--- src/rtl/fetch_buffer.sv ---
// fetch_buffer: instruction-fetch front end with a single outstanding memory request,
// an in-order {pc, instr} FIFO toward decode, and redirect-driven flushing.
module fetch_buffer #(
  parameter int          DEPTH    = 4,
  parameter logic [31:0] RESET_PC = 32'h0000_0000,
  parameter logic [31:0] NOP      = 32'h0000_0013
) (
  input  logic        clk,
  input  logic        reset,
  output logic        imem_req_valid,
  input  logic        imem_req_ready,
  output logic [31:0] imem_req_addr,
  input  logic        imem_resp_valid,
  input  logic [31:0] imem_resp_data,
  input  logic        redirect,
  input  logic [31:0] redirect_pc,
  output logic        out_valid,
  input  logic        out_ready,
  output logic [31:0] out_instr,
  output logic [31:0] out_pc,
  output logic        flushing
);
  localparam int AW = $clog2(DEPTH);
  localparam logic [AW:0] FULL = DEPTH[AW:0];
  logic [31:0] fetch_pc_q, fetch_pc_d, pending_pc_q, pending_pc_d;
  logic        outstanding_q, outstanding_d, drop_q, drop_d;
  logic [AW:0] count_q, count_d;
  logic [AW-1:0] rd_q, rd_d, wr_q, wr_d;
  logic [31:0] pc_mem_q [DEPTH];
  logic [31:0] instr_mem_q [DEPTH];
  logic        accept, resp, push, pop;
  // the pending request already owns a FIFO slot, so it counts toward fullness
  assign imem_req_valid = !reset && !redirect && !outstanding_q &&
                          ((count_q + (AW+1)'(outstanding_q)) < FULL);
  assign imem_req_addr  = fetch_pc_q;
  assign accept         = imem_req_valid && imem_req_ready;
  assign resp           = imem_resp_valid && outstanding_q;
  assign push           = resp && !drop_q && !redirect;
  assign pop            = out_valid && out_ready && !redirect;
  assign out_valid      = count_q != '0;
  assign out_instr      = out_valid ? instr_mem_q[rd_q] : NOP;
  assign out_pc         = out_valid ? pc_mem_q[rd_q] : 32'h0;
  assign flushing       = drop_q;
  always_comb begin
    fetch_pc_d    = redirect ? {redirect_pc[31:2], 2'b00} : accept ? fetch_pc_q + 32'd4 : fetch_pc_q;
    pending_pc_d  = accept ? fetch_pc_q : pending_pc_q;
    outstanding_d = resp ? 1'b0 : accept ? 1'b1 : outstanding_q;
    drop_d        = redirect ? (outstanding_q && !imem_resp_valid) : resp ? 1'b0 : drop_q;
    count_d       = redirect ? '0 : count_q + (AW+1)'(push) - (AW+1)'(pop);
    rd_d          = redirect ? '0 : rd_q + AW'(pop);
    wr_d          = redirect ? '0 : wr_q + AW'(push);
  end
  always_ff @(posedge clk) begin
    if (reset) begin
      fetch_pc_q    <= RESET_PC;
      pending_pc_q  <= 32'h0;
      outstanding_q <= 1'b0;
      drop_q        <= 1'b0;
      count_q       <= '0;
      rd_q          <= '0;
      wr_q          <= '0;
    end else begin
      fetch_pc_q    <= fetch_pc_d;
      pending_pc_q  <= pending_pc_d;
      outstanding_q <= outstanding_d;
      drop_q        <= drop_d;
      count_q       <= count_d;
      rd_q          <= rd_d;
      wr_q          <= wr_d;
    end
  end
  always_ff @(posedge clk) begin
    if (push && !reset) begin
      pc_mem_q[wr_q]    <= pending_pc_q;
      instr_mem_q[wr_q] <= imem_resp_data;
    end
  end
endmodule

--- config.mk ---
export PLATFORM = asap7
export DESIGN_NAME = fetch_buffer
export DESIGN_NICKNAME = d
export VERILOG_FILES = /design/src/rtl/fetch_buffer.sv
export SDC_FILE = /design/constraint.sdc
export NUM_CORES = 1
export LEC_CHECK = 0
export ABC_AREA = 1
export BUFFER_PORTS_ARGS = -buffer_cell BUFx3_ASAP7_75t_R
export CORE_MARGIN = 1.2
export CORE_UTILIZATION = 46
export CORNER = WC
export DETAILED_ROUTE_END_ITERATION = 8
export PLACE_DENSITY = 0.67
export SETUP_SLACK_MARGIN = 40.0
export SLEW_MARGIN = 0
export SYNTH_ARGS = -nofsm -noshare
export SYNTH_HDL_FRONTEND = slang
export SYNTH_SLANG_ARGS = --single-unit
--- constraint.sdc ---
# times in ps, capacitances in fF
create_clock -name clk -period 966 [get_ports clk]
set_clock_uncertainty 10 [all_clocks]
set_input_delay 144.9 -clock clk [delete_from_list [all_inputs] [get_ports clk]]
set_output_delay 144.9 -clock clk [all_outputs]
set_load 1 [all_outputs]
=== After elaboration in Yosys (flattened, before gate mapping) ===
Memory sizes are Yosys's and may differ from the RTL's. A register that Yosys moved wholly into a read port is not among the register bits.
Cells that the tools add are included.

* Multiplexer cells: 10
* Order comparisons: 1
* Reductions and logical operators: 21
* $add $sub $neg: 6

{| class="wikitable"
|+ Operator list
! kind !! count
|-
| 32-bit two-way mux || 4
|-
| 32-bit by 3-bit adder with 32-bit output, second input constant || 1
|-
| 1-bit logical AND || 11
|-
| 3-bit by 1-bit adder with 3-bit output || 2
|-
| 1-bit zero test || 5
|-
| 2-bit by 1-bit adder with 2-bit output || 2
|-
| 1-bit two-way mux || 4
|-
| 2-bit two-way mux || 2
|-
| 2-bit nonzero test || 2
|-
| 2-bit OR reduction || 2
|-
| 3-bit less-than comparator, second input constant || 1
|-
| 3-bit nonzero test || 1
|-
| 3-bit by 1-bit subtractor with 3-bit output || 1
|}

* Memories kept: 2
* Output and inout port bits: 99
* Input port bits: 70
* Memory bits (writable): 256
* Logic and storage cells: 48
* Flip-flop bits (word level): 73

{| class="wikitable"
|+ Memories
! name !! depth !! bits a word !! read ports !! clocked after Yosys merged registers in !! write ports !! RTL line !! RTL
|-
| instr_mem_q || 4 || 32 || 1 || 1 || 1 || 30 || <nowiki>logic [31:0] instr_mem_q [DEPTH];</nowiki>
|-
| pc_mem_q || 4 || 32 || 1 || 1 || 1 || 29 || <nowiki>logic [31:0] pc_mem_q [DEPTH];</nowiki>
|}

=== Depth between registers and ports, before layout ===
Gate-level depths: netlist of run 1.

* Word-level depth: 7
* Depth in mapped cells: 11
* Gate-level depth less buffers: 10

=== Least setup slack after synthesis of run 1 ===
Ideal clock, no wire load.

* Path kind: input-to-reg
* From: input port redirect
* To: register count_q[2]
* Required time: 927.8 ps
* Stages: 11
* Arrival time: 477.1 ps
* Setup time: 28.2 ps
* Path buffers: 1
* Setup slack: 450.7 ps
* Cell sequence: BUFx6f INVx4 NAND2x1 NOR2x1 INVx1 NAND2x1 AO21x1 INVx1 FAx1 XOR2x2 AND2x2

* Word-level cells in the longest chain between the ends: 4
* Elaborated cells between the ends (all ways): 6
* Classes of those cells: add/sub: 2; reduce/logical: 4

{| class="wikitable"
|+ RTL lines
! what !! RTL line !! RTL
|-
| start: declaration || 15 || <nowiki>input logic redirect,</nowiki>
|-
| 1-bit zero test || 38, 39 ||
|-
| 1-bit logical AND || 38 || <nowiki>assign push = resp && !drop_q && !redirect;</nowiki>
|-
| 3-bit by 1-bit adder with 3-bit output || 49 || <nowiki>count_d = redirect ? '0 : count_q + (AW+1)'(push) - (AW+1)'(pop);</nowiki>
|-
| 3-bit by 1-bit subtractor with 3-bit output || 49 ||
|-
| end signal: assignment || 67 || <nowiki>count_q <= count_d;</nowiki>
|-
| end: declaration || 27 || <nowiki>logic [AW:0] count_q, count_d;</nowiki>
|}

Several ways; a longest one is shown, not always the timed one.
A chain may end at the register's enable or synchronous reset.

==> results of run 1 <==
## final cells by class
| cell class | instances | area share |
|---|---|---|
| inverter | 86 | 0.0175 |
| clock buffer | 28 | 0.0308 |
| tie | 4 | 0.000767 |
| tap | 156 | 0.0199 |
| timing repair buffer | 181 | 0.0710 |
| clock inverter | 5 | 0.00313 |
| sequential | 317 | 0.406 |
| multi-input combinational | 1093 | 0.451 |
## report_power, final
part           switching, mW  internal, mW
registers             0.0148         0.343
logic                 0.0403        0.0570
clock network          0.106         0.121
## registers in the layout (all words and copies together) (netlist names)
name and flops:
outstanding_q 1, flushing 1, pc_mem_q 120, pending_pc_q 30
count_q 3, wr_q 2, rd_q 2, imem_req_addr 30
instr_mem_q 128
## cells by family (layout without fill, tap and decap cells)
kind of cell               after synthesis  after routing  share of synthesized area
DFF                                    317            317                      0.439
buffers and inverters                  221            300                     0.0718
other                                    1              4                   0.000208
AOI/OAI and AO/OA                      707            707                      0.321
xor gates and xnor gates                 4              4                    0.00305
adders and majority gates                1              1                   0.000970
and+or+nand+nor                        381            381                      0.163
## path summary, 6_finish.rpt
check / slack [ps] / depth (start not counted) / end / start
setup reg to reg: 391 / 8 / instr_mem_q[3][28] / outstanding_q
hold / removal: 34 / 3 / imem_req_addr[14] / redirect_pc[14]
setup / recovery: 123 / 6 / out_instr[23] / rd_q[0]
hold reg to reg: 76 / 1 / pending_pc_q[23] / pending_pc_q[23]
## layer usage
| layer | global-route usage | wire [um] |
|---|---|---|
| M7 | 0 | 0 |
| M6 | 0 | 0 |
| M5 | 0.0133 | 105 |
| M4 | 0.0253 | 362 |
| M3 | 0.170 | 1930 |
| M2 | 0.217 | 1800 |
## through the flow
stage                     setup slack (ps)  total power [mW]  utilization  std cells  cell area, um^2
after floorplan                        451             0.452            -       1635              211
after global placement                 211             0.466        0.490       1837              220
after detailed placement               209             0.467        0.490       1837              220
after CTS                              121             0.689        0.508       1870              228
after global routing                  87.4             0.704        0.508       1870              228
final                                  123             0.685        0.508       1870              228
## cell usage after synthesis (8+ instances only)
| library cell | count |
|---|---|
| AND2x2_ASAP7_75t_R | 16 |
| AND3x1_ASAP7_75t_R | 14 |
| AO21x1_ASAP7_75t_R | 503 |
| AOI21x1_ASAP7_75t_R | 96 |
| AOI22x1_ASAP7_75t_R | 17 |
| BUFx2_ASAP7_75t_R | 71 |
| BUFx3_ASAP7_75t_R | 55 |
| DFFHQNx1_ASAP7_75t_R | 317 |
| INVx1_ASAP7_75t_R | 81 |
| NAND2x1_ASAP7_75t_R | 39 |
| NAND3x1_ASAP7_75t_R | 8 |
| NOR2x1_ASAP7_75t_R | 285 |
| OA21x2_ASAP7_75t_R | 64 |
| OAI21x1_ASAP7_75t_R | 12 |
| OR3x1_ASAP7_75t_R | 8 |
## worst reg2reg max path: cells and delay by family (launching register included)
family / cells / stage delay, ps
simple gates: 5 / 261
buf+inv: 2 / 166
compound gates: 1 / 40
flops: 1 / 81
==> run summary, run 1 <==
diodes inserted - 0
initial core utilization - 0.469
fmax - 1190 MHz
critical path data required time - 811 ps
Yosys cell types - 34
routed wirelength normalized by instance count - 2.24 um
sum of routed wire length over all layers - 4.20 mm
# DRC - 0
final count of negative-setup-slack endpoints - 0
IO Port Bufs - 162
Mapped Cells - 1632
floorplan die height - 23.8 um
Final Max Slew Viols - 0
Floorplan Core Area - 449 um^2
kind of end point of the critical path - output pin
total area of multi-input combinational cells - 103 um^2
final hold violation count - 0
total half-perimeter wirelength after legalization and detailed placement - 2.67 mm
status - complete, no violations
biggest area consumer among synthesized cells - DFFHQNx1_ASAP7_75t_R
number of resized instances in the post-cts repair step - 0
startpoint type of the worst setup path - flop
floorplan row count - 78
die extent in x - 23.8 um
worst max-slew margin expressed relative to the limit - 0.255
worst slack on hold paths - 34.3 ps
number of nets still failing antenna checks after routing - 0
number of hold-repair buffers added at the cts stage - 0
wire length of the first global-routing pass - 6.57 mm
DRT iter0 DRCs - 222
number of post-CTS setup repair buffers - 0
delay contributed by the slowest stage of the critical path - 180 ps
CP bufs+invs - 3
cell area after synthesis - 210 um^2
global router's overall resource usage - 0.0872
total of fill cells in the finished design - 2265
mean post-synth cell area - 0.129 um^2
clock buffers created by TritonCTS - 19
post-synthesis register bit count - 317
H-tree depth - 1
kind of critical path - reg -> out
Leak - 2980 nW
area share of the largest cell type after synthesis - 0.439
min cycle time layout - 843 ps
HP Class - in -> reg
most used cells in the layout excluding fill and tap cells - AO21x1_ASAP7_75t_R, DFFHQNx1_ASAP7_75t_R, NOR2x1_ASAP7_75t_R
area growth from synthesis to layout - 8.34%
Final TNS setup - 0 ps
Worst VDD drop - 0.00184 V
crit path max fanout - 68
async set-reset flop share out of synthesis - 0
CTS tree - done
number of vias per cell after detailed routing - 7.47
worst slew pin tran - 238 ps
final clock period utilization by the worst path - 0.873
placer congestion estimate - 0.526
library cell used as clock root buffer - BUFx8_ASAP7_75t_R
Congestion Overflow GR - 0
WP data arrival - 688 ps
maximum number of pins on one net before global-route repair - 88
warnings from Yosys - 1
CTS clk-pin slew, worst paths - 24 ps
via count - 14000
Clock Latency Late Sink - 129 ps
most common cell after layout, fill and taps aside - AO21x1_ASAP7_75t_R
number of clock sinks seen by CTS - 317
via count of the first global-routing pass - 12900
total of max-cap violations - 0
setup repair after global routing missed its margin - false
drt first pass iters - 4
# IOs - 169
cell type with the highest occurrence count on the critical path - AO21x1_ASAP7_75t_R
footprint of the flip-flops and latches - 92.5 um^2
number of nets in the layout - 1773
cell type group with the largest total delay on the critical path - buffers and inverters
cell with the largest stage delay on the worst path - DFFHQNx3_ASAP7_75t_R
sequential-to-total area share from yosys stat - 0.439
worst-path cell chain - INVx4 > BUFx6f > AO21x1 > AO21x1 > AOI21x1 > BUFx3
largest buffer count on any clock path - 3
most used flip-flop cell after synthesis - DFFHQNx1_ASAP7_75t_R
Area contributors post-synth - DFFHQNx1_ASAP7_75t_R, AO21x1_ASAP7_75t_R, NOR2x1_ASAP7_75t_R
fraction of layout cells with a size suffix above 1 - 0.188
die area - 566 um^2
pwr/cell area - 3000 nW/um^2
No activity file was read; power rests on OpenSTA's default activity.
==> run 2, diff against run 1 <==
- REMOVE_ABC_BUFFERS: unset -> 1
==> run 2 against run 1 <==
Compared with the run above: cell count about the same; first-iteration DRC count increased by 6.8%; design area decreased by 0.19%; global-route usage increased by 0.24 points; via count decreased by 0.51%; critical endpoint is now out_instr[22]; critical path type unchanged; clock power decreased by 3%; critical path depth unchanged; utilization decreased by 0.097 points; sequential share of layout area increased by 0.078 points; wire length increased by 2.7%; die area unchanged; worst hold slack improved by 3.8 ps.
==> run summary, run 2 (synthesized netlist as in run 1, its figures left out) <==
number of nets in the layout - 1774 (+0.056%)
most used cells in the layout excluding fill and tap cells - AO21x1_ASAP7_75t_R, DFFHQNx1_ASAP7_75t_R, NOR2x1_ASAP7_75t_R
via count of the first global-routing pass - 13100 (+1.3%)
worst slack on hold paths - 38.2 ps (+3.83 ps)
Floorplan Core Area - 449 um^2 (unchanged)
Largest regs - instr_mem_q x128, pc_mem_q x120
worst max-slew margin expressed relative to the limit - 0.188 (-0.0671)
cell with the largest stage delay on the worst path - DFFHQNx3_ASAP7_75t_R
flip-flop count of the largest register, all copies and words added - 128 (unchanged)
CTS tree - done
die extent in x - 23.8 um (unchanged)
Leak - 2980 nW (about the same)
status - complete, no violations
die area - 566 um^2 (unchanged)
wire length of the first global-routing pass - 6.74 mm (+2.7%)
number of clock sinks seen by CTS - 317 (unchanged)
Final Max Slew Viols - 0 (unchanged)
global router's overall resource usage - 0.0896 (+0.00237)
HP Class - in -> reg
routed wirelength normalized by instance count - 2.30 um (+2.7%)
Detail Route M4 WL - 330 um (-8.8%)
Congestion Overflow GR - 0 (unchanged)
final hold violation count - 0 (unchanged)
floorplan row count - 78 (unchanged)
cell type with the highest occurrence count on the critical path - AO21x1_ASAP7_75t_R
kind of critical path - reg -> out
total of max-cap violations - 0 (unchanged)
# DRC - 0 (unchanged)
clock buffers created by TritonCTS - 19 (unchanged)
final core utilization - 0.507 (-0.000973)
number of vias per cell after detailed routing - 7.44 (-0.45%)
Worst VDD drop - 0.00186 V (+1.1%)
total of fill cells in the finished design - 2263 (-0.088%)
pwr/cell area - 2980 nW/um^2 (-0.74%)
number of nets still failing antenna checks after routing - 0 (unchanged)
cell type group with the largest total delay on the critical path - buffers and inverters
total area of multi-input combinational cells - 103 um^2 (unchanged)
critical path data required time - 811 ps (about the same)
placer congestion estimate - 0.529 (+0.59%)
total power after layout - 0.679 mW (-0.93%)
worst slew pin tran - 260 ps (+21.5 ps)
register containing the most flip-flops in the final layout - instr_mem_q
wire length on M2 - 1.87 mm (+3.7%)
H-tree depth - 1 (unchanged)
IO Port Bufs - 162 (unchanged)
CTS clk-pin slew, worst paths - 24 ps (about the same)
min cycle time layout - 866 ps (+23.4 ps)
maximum number of pins on one net before global-route repair - 95 (+8.0%)
drt first pass iters - 3 (-1)
worst-path cell chain - INVx4 > BUFx5 > AO21x1 > AO21x1 > AOI21x1 > BUFx3
# IOs - 169 (unchanged)
footprint of the flip-flops and latches - 92.5 um^2 (unchanged)
number of hold-repair buffers added at the cts stage - 0 (unchanged)
number of resized instances in the post-cts repair step - 0 (unchanged)
CP bufs+invs - 3 (unchanged)
largest buffer count on any clock path - 3 (unchanged)
setup repair after global routing missed its margin - false
fraction of layout cells with a size suffix above 1 - 0.187 (-0.000474)
DR WL M3 - 2.00 mm (+4.0%)
most common cell after layout, fill and taps aside - AO21x1_ASAP7_75t_R
startpoint type of the worst setup path - flop
sum of routed wire length over all layers - 4.31 mm (+2.7%)
delay contributed by the slowest stage of the critical path - 171 ps (-9 ps)
initial core utilization - 0.469 (unchanged)
via count - 13900 (-0.51%)
DRT iter0 DRCs - 237 (+6.8%)
WP data arrival - 712 ps (+23 ps)
diodes inserted - 0 (unchanged)
kind of end point of the critical path - output pin
number of post-CTS setup repair buffers - 0 (unchanged)
final clock period utilization by the worst path - 0.897 (+0.0242)
area growth from synthesis to layout - 8.13%
floorplan die height - 23.8 um (unchanged)
crit path max fanout - 62 (-8.8%)
fmax - 1150 MHz (-2.7%)
Clock Latency Late Sink - 124 ps (-5 ps)
library cell used as clock root buffer - BUFx8_ASAP7_75t_R
total half-perimeter wirelength after legalization and detailed placement - 2.76 mm (+3.6%)
final count of negative-setup-slack endpoints - 0 (unchanged)
-- run 2: metal layers --
layer,part of all wire,GRT usage
M7,0,0
M6,0,0
M5,0.025,0.0148
M4,0.077,0.0195
M3,0.46,0.178
M2,0.43,0.224
-- run 2: worst register-to-register path: stages, from the launching register on --
cell	delay (ps)
DFFHQNx1_ASAP7_75t_R	82
INVx1_ASAP7_75t_R	32
NAND2x1_ASAP7_75t_R	25
NOR2x1_ASAP7_75t_R	28
AND2x2_ASAP7_75t_R	43
AND3x1_ASAP7_75t_R	120
BUFx2_ASAP7_75t_R	134
NOR2x1_ASAP7_75t_R	40
AO21x1_ASAP7_75t_R	39
-- run 2: final timing paths --
path	start	endpoint	slack, ps	cells past startpoint
worst max-delay path	rd_q[0]	out_instr[22]	100	6
worst min-delay path	redirect_pc[17]	imem_req_addr[17]	38	3
worst max register to register	outstanding_q	instr_mem_q[1][5]	402	8
worst min register to register	pending_pc_q[25]	pending_pc_q[25]	77	1
-- run 2: power by group --
group          internal, mW  total [mW]  switching [mW]
sequential            0.343       0.359          0.0148
combinational        0.0570      0.0994          0.0406
clock                 0.119       0.221           0.101
total                 0.519       0.679           0.157
-- run 2: layout make-up --
type                            instances  area share
Multi-Input combinational cell       1093       0.452
Tie cell                                4    0.000769
Clock buffer                           30      0.0315
Inverter                               86      0.0176
Clock inverter                          1    0.000320
Tap cell                              156      0.0200
Timing Repair Buffer                  182      0.0715
Sequential cell                       317       0.406
-- run 2: through the flow --
stage	setup TNS (ps)	instance area [um^2]	setup slack (ps)	cells
3_5_place_dp	0	220	236	1838
2_1_floorplan	-74615	199	-499	1500
5_1_grt	0	228	75.3	1869
4_1_cts	0	228	104	1869
3_3_place_gp	0	220	239	1838
6_report	0	228	99.6	1869
==> run 3, diff against run 2 <==
- PLACE_DENSITY: 0.67 -> unset
- PLACE_DENSITY_LB_ADDON: unset -> 0.2
==> run 3 against run 2 <==
Compared with the run above: first-iteration DRC count is 19% higher; setup slack better by 49 ps; cell count is 0.27% higher; total power is 0.44% higher; design area is 0.11% higher; largest cell class unchanged.
==> run summary, run 3 (synthesized netlist as in run 1, its figures left out) <==
floorplan die height - 23.8 um (unchanged)
DRT iter0 DRCs - 282 (+19%)
total power after layout - 0.682 mW (+0.44%)
via count of the first global-routing pass - 13000 (-0.58%)
largest buffer count on any clock path - 3 (unchanged)
IO Port Bufs - 162 (unchanged)
worst reg2reg startpoint - outstanding_q
fmax - 1220 MHz (+6.0%)
diodes inserted - 0 (unchanged)
critical path data required time - 811 ps (about the same)
number of stages on the worst hold path - 3 (unchanged)
number of nets in the layout - 1778 (+0.23%)
cells on worst reg2reg path - 8 (unchanged)
worst-path cell chain - INVx4 > BUFx2 > OA21x2 > OA21x2 > OAI21x1 > BUFx3
Detail Route M4 WL - 350 um (+6.1%)
DR WL M3 - 2.01 mm (+0.15%)
Worst R2R Setup Slack - 424 ps (+22 ps)
startpoint type of the worst setup path - flop
die area - 566 um^2 (unchanged)
wire length on M2 - 1.92 mm (+2.6%)
H-tree depth - 1 (unchanged)
# IOs - 169 (unchanged)
total of max-cap violations - 0 (unchanged)
total half-perimeter wirelength after legalization and detailed placement - 2.77 mm (+0.39%)
final hold violation count - 0 (unchanged)
min cycle time layout - 818 ps (-48.7 ps)
Floorplan Core Area - 449 um^2 (unchanged)
register containing the most flip-flops in the final layout - instr_mem_q
die extent in x - 23.8 um (unchanged)
number of nets still failing antenna checks after routing - 0 (unchanged)
number of clock sinks seen by CTS - 317 (unchanged)
final count of negative-setup-slack endpoints - 0 (unchanged)
cell with the largest stage delay on the worst path - DFFHQNx3_ASAP7_75t_R
number of vias per cell after detailed routing - 7.50 (+0.80%)
sum of routed wire length over all layers - 4.37 mm (+1.5%)
kind of end point of the critical path - output pin
Congestion Overflow GR - 0 (unchanged)
Worst VDD drop - 0.00189 V (+1.5%)
delay contributed by the slowest stage of the critical path - 166 ps (-5 ps)
library cell used as clock root buffer - BUFx8_ASAP7_75t_R
setup repair after global routing missed its margin - false
worst slew pin tran - 263 ps (+3.06 ps)
status - complete, no violations
origin of the worst min-delay path - redirect_pc[17]
CP bufs+invs - 3 (unchanged)
cell type group with the largest total delay on the critical path - buffers and inverters
number of resized instances in the post-cts repair step - 0 (unchanged)
wire length of the first global-routing pass - 6.77 mm (+0.49%)
routed wirelength normalized by instance count - 2.33 um (+1.3%)
Final TNS setup - 0 ps (unchanged)
drt first pass iters - 4 (+1)
Final Max Slew Viols - 0 (unchanged)
initial core utilization - 0.469 (unchanged)
# DRC - 0 (unchanged)
worst slack on hold paths - 37.0 ps (-1.13 ps)
clock buffers created by TritonCTS - 19 (unchanged)
number of hold-repair buffers added at the cts stage - 0 (unchanged)
global router's overall resource usage - 0.0906 (+0.00103)
number of post-CTS setup repair buffers - 0 (unchanged)
WP data arrival - 663 ps (-49 ps)
endpoint with the worst hold slack - imem_req_addr[17]
pwr/cell area - 2990 nW/um^2 (+0.33%)
fraction of layout cells with a size suffix above 1 - 0.190 (+0.00236)
most common cell after layout, fill and taps aside - AO21x1_ASAP7_75t_R
area growth from synthesis to layout - 8.25%
CTS clk-pin slew, worst paths - 23 ps (-2 ps)
Clock Latency Late Sink - 126 ps (+2 ps)
# placed instances - 1842 (+0.22%)
cell type with the highest occurrence count on the critical path - OA21x2_ASAP7_75t_R
endpoint of the worst-slack reg-to-reg timing path - instr_mem_q[1][29]
flip-flop count of the largest register, all copies and words added - 128 (unchanged)
kind of critical path - reg -> out
placer congestion estimate - 0.532 (+0.53%)
floorplan row count - 78 (unchanged)
HP Class - in -> reg
Leak - 2980 nW (about the same)
most used cells in the layout excluding fill and tap cells - AO21x1_ASAP7_75t_R, DFFHQNx1_ASAP7_75t_R, NOR2x1_ASAP7_75t_R
via count - 14100 (+1.1%)
maximum number of pins on one net before global-route repair - 100 (+5.3%)
number of standard cells in the final layout excluding fillers - 1874 (+0.27%)
CTS tree - done
worst max-slew margin expressed relative to the limit - 0.178 (-0.00955)
Largest regs - instr_mem_q x128, pc_mem_q x120
crit path max fanout - 53 (-15%)
final clock period utilization by the worst path - 0.846 (-0.0505)
-- run 3: final cells by class --
type | instances | area [um^2]
fill | 2312 | 221
multi-input combinational | 1093 | 103
sequential | 317 | 92.5
timing repair buffer | 186 | 16.4
clock buffer | 29 | 7.10
tap | 156 | 4.55
inverter | 86 | 3.99
clock inverter | 3 | 0.262
tie | 4 | 0.175
-- run 3: power by group --
part	internal [mW]	switching (mW)
registers	0.343	0.0146
clock network	0.120	0.104
logic	0.0570	0.0406
-- run 3: worst register-to-register path: cells and delay by family (launching register included) --
kind / cells / stage delay [ps]
AND/OR/NAND/NOR: 5 / 253
buffers and inverters: 2 / 145
flip-flops: 1 / 83
AO/OA/AOI/OAI: 1 / 38
-- run 3: worst max-delay path by stage --
stage	startpoint	endpoint	slack, ps	cells past startpoint
2_1_floorplan	rd_q[0]	out_instr[10]	-499	4
3_3_place_gp	redirect	imem_req_addr[25]	234	8
3_5_place_dp	redirect	imem_req_addr[25]	233	8
4_1_cts	rd_q[0]	out_instr[0]	147	6
5_1_grt	rd_q[0]	out_instr[0]	123	6
6_report	rd_q[0]	out_instr[0]	148	6
-- run 3: routing by layer --
metal | vias to the layer above | part of all wire | GRT usage
M7 | - | 0 | 0
M5 | 0 | 0.023 | 0.0149
M4 | 100 | 0.080 | 0.0193
M2 | 7716 | 0.44 | 0.230
M3 | 632 | 0.46 | 0.178
M6 | 0 | 0 | 0
M1 | 5605 | - | -
-- run 3: per-stage QoR --
step           utilization  instance area (um^2)  worst slack [ps]
6_report             0.507                   228               148
4_1_cts              0.507                   228               147
2_1_floorplan            -                   199              -499
3_5_place_dp         0.491                   220               233
5_1_grt              0.507                   228               123
3_3_place_gp         0.491                   220               234
